### config.mk
export PLATFORM = ihp-sg13g2
export DESIGN_NAME = if_id_skid_buffer
export DESIGN_NICKNAME = d
export VERILOG_FILES = /design/src/rtl/if_id_skid_buffer_pkg.sv /design/src/rtl/if_id_skid_buffer_skid_entry_reg.sv /design/src/rtl/if_id_skid_buffer.sv
export SDC_FILE = /design/constraint.sdc
export NUM_CORES = 1
export LEC_CHECK = 0
export ABC_AREA = 1
export CORE_AREA = 20 20 237 240
export DETAILED_ROUTE_END_ITERATION = 12
export DIE_AREA = 0 0 257 260
export DONT_BUFFER_PORTS = 1
export MAX_ROUTING_LAYER = Metal4
export PLACE_DENSITY = 0.43
export REMOVE_ABC_BUFFERS = 1
export SYNTH_ARGS = -nofsm -noshare
export SYNTH_HDL_FRONTEND = slang
export SYNTH_SLANG_ARGS = --single-unit
### constraint.sdc
create_clock -name clk -period 9.3 [get_ports clk]
set_input_delay 0.93 -clock clk [delete_from_list [all_inputs] [get_ports clk]]
set_output_delay 0.93 -clock clk [all_outputs]
set_load 0.02 [all_outputs]
### src/rtl/if_id_skid_buffer_pkg.sv
`default_nettype none
// ============================================================================
// Module   : if_id_skid_buffer_pkg
// Brief    : Shared state encoding, NOP word and default widths for the
//            IF/ID pipeline register.
// Revision : 1.0
// ============================================================================
package if_id_skid_buffer_pkg;

    localparam int c_DEF_INSTR_W = 32;
    localparam int c_DEF_PC_W    = 32;

    // sll $0,$0,0 encodes as all zeros
    localparam logic [31:0] c_MIPS_NOP = 32'h0000_0000;

    // The state value doubles as the occupancy count
    localparam logic [1:0] c_ST_EMPTY = 2'd0;
    localparam logic [1:0] c_ST_ONE   = 2'd1;
    localparam logic [1:0] c_ST_TWO   = 2'd2;

endpackage
`default_nettype wire

### src/rtl/if_id_skid_buffer_skid_entry_reg.sv
`default_nettype none
// ============================================================================
// Module   : skid_entry_reg
// Brief    : Load-enabled {instr, pc4} register, async reset to {NOP, 0}.
// Revision : 1.0
// ============================================================================
module skid_entry_reg #(
    parameter int                   INSTR_W  = 32,
    parameter int                   PC_W     = 32,
    parameter logic [INSTR_W-1:0]   NOP_WORD = '0
) (
    input  logic               clk,
    input  logic               rst,
    input  logic               i_load,
    input  logic [INSTR_W-1:0] i_instr,
    input  logic [PC_W-1:0]    i_pc4,
    output logic [INSTR_W-1:0] o_instr,
    output logic [PC_W-1:0]    o_pc4
);

    logic [INSTR_W-1:0] r_instr;
    logic [PC_W-1:0]    r_pc4;

    always_ff @(posedge clk or posedge rst) begin
        if (rst) begin
            r_instr <= NOP_WORD;
            r_pc4   <= '0;
        end else if (i_load) begin
            r_instr <= i_instr;
            r_pc4   <= i_pc4;
        end
    end

    assign o_instr = r_instr;
    assign o_pc4   = r_pc4;

endmodule
`default_nettype wire

### src/rtl/if_id_skid_buffer.sv
`default_nettype none
// ============================================================================
// Module   : if_id_skid_buffer
// Brief    : Two-entry elastic IF/ID register with valid/ready and flush.
// Revision : 1.0
// ============================================================================
module if_id_skid_buffer
    import if_id_skid_buffer_pkg::*;
#(
    parameter int                 INSTR_W  = c_DEF_INSTR_W,
    parameter int                 PC_W     = c_DEF_PC_W,
    parameter logic [INSTR_W-1:0] NOP_WORD = c_MIPS_NOP
) (
    input  logic               clk,
    input  logic               rst,
    input  logic               flush,
    input  logic               in_valid,
    output logic               in_ready,
    input  logic [INSTR_W-1:0] in_instr,
    input  logic [PC_W-1:0]    in_pc4,
    output logic               out_valid,
    input  logic               out_ready,
    output logic [INSTR_W-1:0] out_instr,
    output logic [PC_W-1:0]    out_pc4,
    output logic [1:0]         count
);

    logic [1:0]         r_state;
    logic [1:0]         w_state_nxt;
    logic               w_push;
    logic               w_pop;
    logic               w_head_load;
    logic [INSTR_W-1:0] w_head_instr;
    logic [PC_W-1:0]    w_head_pc4;
    logic               w_skid_load;
    logic [INSTR_W-1:0] w_skid_instr;
    logic [PC_W-1:0]    w_skid_pc4;

    // in_ready depends on registered state only, never on out_ready
    assign in_ready  = !rst && (r_state != c_ST_TWO);
    assign out_valid = (r_state != c_ST_EMPTY);
    assign count     = r_state;
    assign w_push    = in_valid && in_ready && !flush;
    assign w_pop     = out_valid && out_ready;

    // Every transition into EMPTY reloads the head with a bubble
    always_comb begin
        w_state_nxt  = r_state;
        w_head_load  = 1'b0;
        w_head_instr = in_instr;
        w_head_pc4   = in_pc4;
        w_skid_load  = 1'b0;
        if (flush) begin
            w_state_nxt  = c_ST_EMPTY;
            w_head_load  = 1'b1;
            w_head_instr = NOP_WORD;
            w_head_pc4   = '0;
        end else begin
            case (r_state)
                c_ST_EMPTY: begin
                    if (w_push) begin
                        w_state_nxt = c_ST_ONE;
                        w_head_load = 1'b1;
                    end
                end
                c_ST_ONE: begin
                    if (w_push && w_pop) begin
                        w_head_load = 1'b1;
                    end else if (w_push) begin
                        w_state_nxt = c_ST_TWO;
                        w_skid_load = 1'b1;
                    end else if (w_pop) begin
                        w_state_nxt  = c_ST_EMPTY;
                        w_head_load  = 1'b1;
                        w_head_instr = NOP_WORD;
                        w_head_pc4   = '0;
                    end
                end
                c_ST_TWO: begin
                    if (w_pop) begin
                        w_state_nxt  = c_ST_ONE;
                        w_head_load  = 1'b1;
                        w_head_instr = w_skid_instr;
                        w_head_pc4   = w_skid_pc4;
                    end
                end
                default: begin
                    w_state_nxt  = c_ST_EMPTY;
                    w_head_load  = 1'b1;
                    w_head_instr = NOP_WORD;
                    w_head_pc4   = '0;
                end
            endcase
        end
    end

    always_ff @(posedge clk or posedge rst) begin
        if (rst) begin
            r_state <= c_ST_EMPTY;
        end else begin
            r_state <= w_state_nxt;
        end
    end

    skid_entry_reg #(
        .INSTR_W  (INSTR_W),
        .PC_W     (PC_W),
        .NOP_WORD (NOP_WORD)
    ) u_head (
        .clk     (clk),
        .rst     (rst),
        .i_load  (w_head_load),
        .i_instr (w_head_instr),
        .i_pc4   (w_head_pc4),
        .o_instr (out_instr),
        .o_pc4   (out_pc4)
    );

    skid_entry_reg #(
        .INSTR_W  (INSTR_W),
        .PC_W     (PC_W),
        .NOP_WORD (NOP_WORD)
    ) u_skid (
        .clk     (clk),
        .rst     (rst),
        .i_load  (w_skid_load),
        .i_instr (in_instr),
        .i_pc4   (in_pc4),
        .o_instr (w_skid_instr),
        .o_pc4   (w_skid_pc4)
    );

endmodule
`default_nettype wire
==> impl_metrics.toml <==
[clock_network]
clock_latency_ns = 0.38
htree_levels = 5
total_clock_buffers_created_by_cts = 49
resized_gates_after_cts = 0
clock_tree.buffer_depth = 3
clkSinkCount = 130
cts_root_buffer = "sg13g2_buf_8"
cts_hold_repair.buffers = 0
postCtsSetupBuffers = 0
cts_tree = "done"
clk_pin_slew_ns = 0.02

[outcome]
failed_checks = "max-fanout violations"
status = "finished with violations"

[cells_and_area]
finished_core_util_pct = 30.38
design.final.nets = 1026
antenna-diode-count = 0
final_layout_size_suffix_gt1_share_pct = 6.374
final_cells = 957
area.growth.synth_to_final_pct = 1.839

[route]
number_of_nets_with_antenna_violations_after_detailed_routing = 0
routed_via_density = 6.242
detail_route.drc_violations = 0
drt_iter0_markers = 216
first_pass_iters = 4
via_count = 5974
route.final.wire_length_mm = 30.54
wl_per_cell_um = 31.91

[global_route]
grt_pass1_wl_mm = 46.12
global_route.usage.total_pct = 8.354
grt_remaining_overflow = 0
grt_start_max_net_pins = 69
grt_antenna_before_repair = 0
grt_pass1_vias = 6372

[floorplanning]
die_h_um = 260
tap-cell-count = 0
die_w_um = 257
io_pins = 137
design.core.area_um2 = 46640
floorplan.die_area_um2 = 66820
floorplan.initialDensity_pct = 29.83
total_number_of_placement_rows = 57

[logic_synthesis]
syn_area_per_cell_um2 = 15.81
post_synth_num_cell_types = 19
synth_cells = 880
synth_seq_area_share_pct = 45.77
yosysTopAreaCell = "sg13g2_dfrbpq_1"
synth_largest_type_area_fraction_pct = 45.77
ys.warnings.count = 1
syn_area_um2 = 13910
yosys_register_bits = 130
synth_top_cells_by_area = "sg13g2_dfrbpq_1 46%, sg13g2_nand3_1 13%, sg13g2_nand2_1 10%"

[worst_setup_path]
crit_path_end_kind = "flip-flop"
worst_ep_required_time_ns = 9.56
crit_path_start = "out_ready"
register_to_register_path_depth = 12
criticalPathCategory = "in2reg"
critical-path-top-cell-by-count = "sg13g2_buf_1"
cpMaxStageDelayCell = "sg13g2_buf_1"
worstPathArrival_ns = 2.41
worst_r2r_endpoint = "u_head.o_pc4[31]$_DFFE_PP0P_"
crit_fanout = 67
crit_chain = "inv_4 > o21ai_1 > buf_1 > buf_1 > buf_1 > buf_1 > buf_1 > nand3_1 > nand3_1 > nand2_1"
reg2reg_from = "count[1]$_DFFE_PP0P_"
peak_per_stage_delay_on_the_critical_path_ns = 0.23
ff2ff_setup_slack_ns = 7.25
timing.critical_path.from_type = "input port"

[timing]
post-route-period-util_pct = 23.12
setup_repair_after_global_routing_missed_its_margin = "no"
setup_violations = 0
tns_ns = 0
max_slew.worst_pin.slew_ns = 0.4148
drv_fanout = 1
max_freq_mhz = 465.0
finalHoldViolCount = 0
fin_worst_skew_ns = 0.01934
finalWorstPathRequiredPeriod_ns = 2.150
maxSlewViolCount = 0
timing.max_slew.rel_slack_pct = 83.46

[power]
peakVddDrop_mv = 1.677
p_leak_nw = 2087
design_power_total_w = 0.001871
power-per-cell-area_nw_per_um2 = 132.0

[worst_hold_path]
worst_hold_path_type = "reg2reg"
hp-start = "u_skid.o_pc4[11]$_DFFE_PP0P_"
min_delay_worst_endpoint = "u_skid.o_pc4[11]$_DFFE_PP0P_"
worstHoldPathCells = 2

[placement]
dp.final_hpwl_mm = 22.86
buffer_ports.inserted = 0
post-place-cells = 906
gpl.final_weighted_congestion = 0.6358

[job]
drv.max_cap_violation_count = 0
## cell type report
class / count / area [um^2]
Fill cell: 3166 / 32470
Clock inverter: 2 / 10.89
Clock buffer: 49 / 1504
Multi-Input combinational cell: 598 / 5086
Inverter: 72 / 431.8
Timing Repair Buffer: 106 / 769.3
Sequential cell: 130 / 6369
## worst max path at each step
stage                     slack [ns]                        endpoint
after CTS                       7.09  u_head.o_instr[12]$_DFFE_PP0P_
after global routing            6.93    u_head.o_pc4[14]$_DFFE_PP0P_
after floorplan                 3.49   u_head.o_instr[0]$_DFFE_PP0P_
after detailed placement        6.68  u_head.o_instr[23]$_DFFE_PP0P_
after global placement          6.75  u_head.o_instr[12]$_DFFE_PP0P_
final                           7.15    u_head.o_pc4[14]$_DFFE_PP0P_
## per-stage QoR
step,hold WS (ns),area (um^2),worst slack [ns]
final,0.3019,14170,7.150
after global routing,0.3163,14170,6.928
after CTS,0.3040,14170,7.087
after detailed placement,0.2960,12660,6.677
after global placement,0.2924,12660,6.751
after floorplan,0.2796,11890,3.493
## synthesized netlist by cell type
master	number
sg13g2_inv_2	2
sg13g2_buf_8	21
sg13g2_nand2_2	4
sg13g2_nand3_1	195
sg13g2_o21ai_1	129
sg13g2_dfrbpq_1	130
sg13g2_nor4_2	1
sg13g2_buf_16	26
sg13g2_inv_8	2
sg13g2_nand2_1	199
sg13g2_a21oi_1	65
sg13g2_nor2_2	1
sg13g2_inv_4	2
sg13g2_inv_1	66
sg13g2_buf_1	12
sg13g2_buf_2	7
sg13g2_nor2_1	2
sg13g2_nand4_1	2
sg13g2_buf_4	14
## flip-flops by register name, indices dropped and copies added, names as in the netlist
name / cells
u_head.o_instr: 32
u_skid.o_instr: 32
count: 2
u_skid.o_pc4: 32
u_head.o_pc4: 32
## layout by cell type (no fill, tap or decap)
master,Yosys,routed
sg13g2_a21oi_1,65,65
sg13g2_buf_1,12,106
sg13g2_buf_16,26,16
sg13g2_buf_8,21,33
sg13g2_dfrbpq_1,130,130
sg13g2_inv_1,66,68
sg13g2_inv_2,2,2
sg13g2_inv_4,2,2
sg13g2_inv_8,2,2
sg13g2_nand2_1,199,199
sg13g2_nand2_2,4,4
sg13g2_nand3_1,195,195
sg13g2_nand4_1,2,2
sg13g2_nor2_1,2,2
sg13g2_nor2_2,1,1
sg13g2_nor4_2,1,1
sg13g2_o21ai_1,129,129
## routing by layer
metal | routed length, um | part of all wire [%] | GRT usage, %
Metal5 | 0 | 0 | -
Metal4 | 286 | 0.94 | 0.03203
Metal3 | 14970 | 49 | 10.80
Metal2 | 15280 | 50 | 13.62
## critical path, delay by kind of cell
| family | cells | cell delay [ns] |
|---|---|---|
| AND/OR/NAND/NOR | 3 | 0.21 |
| buffers and inverters | 6 | 1.03 |
| AO/OA/AOI/OAI | 1 | 0.21 |
## report_power, final
| group | total, W | internal [W] | switching (W) |
|---|---|---|---|
| sequential | 0.00100 | 0.000923 | 0.0000812 |
| clock | 0.000725 | 0.000510 | 0.000213 |
| combinational | 0.000141 | 0.0000516 | 0.0000889 |
## kinds of logic (layout without fill, tap and decap cells)
kind of cell | after synthesis | after routing | synth area share [%]
simple gates | 404 | 404 | 23.90
compound gates | 194 | 194 | 12.65
buf+inv | 152 | 229 | 17.68
flops | 130 | 130 | 45.77
No activity file was read; power rests on OpenSTA's default activity.
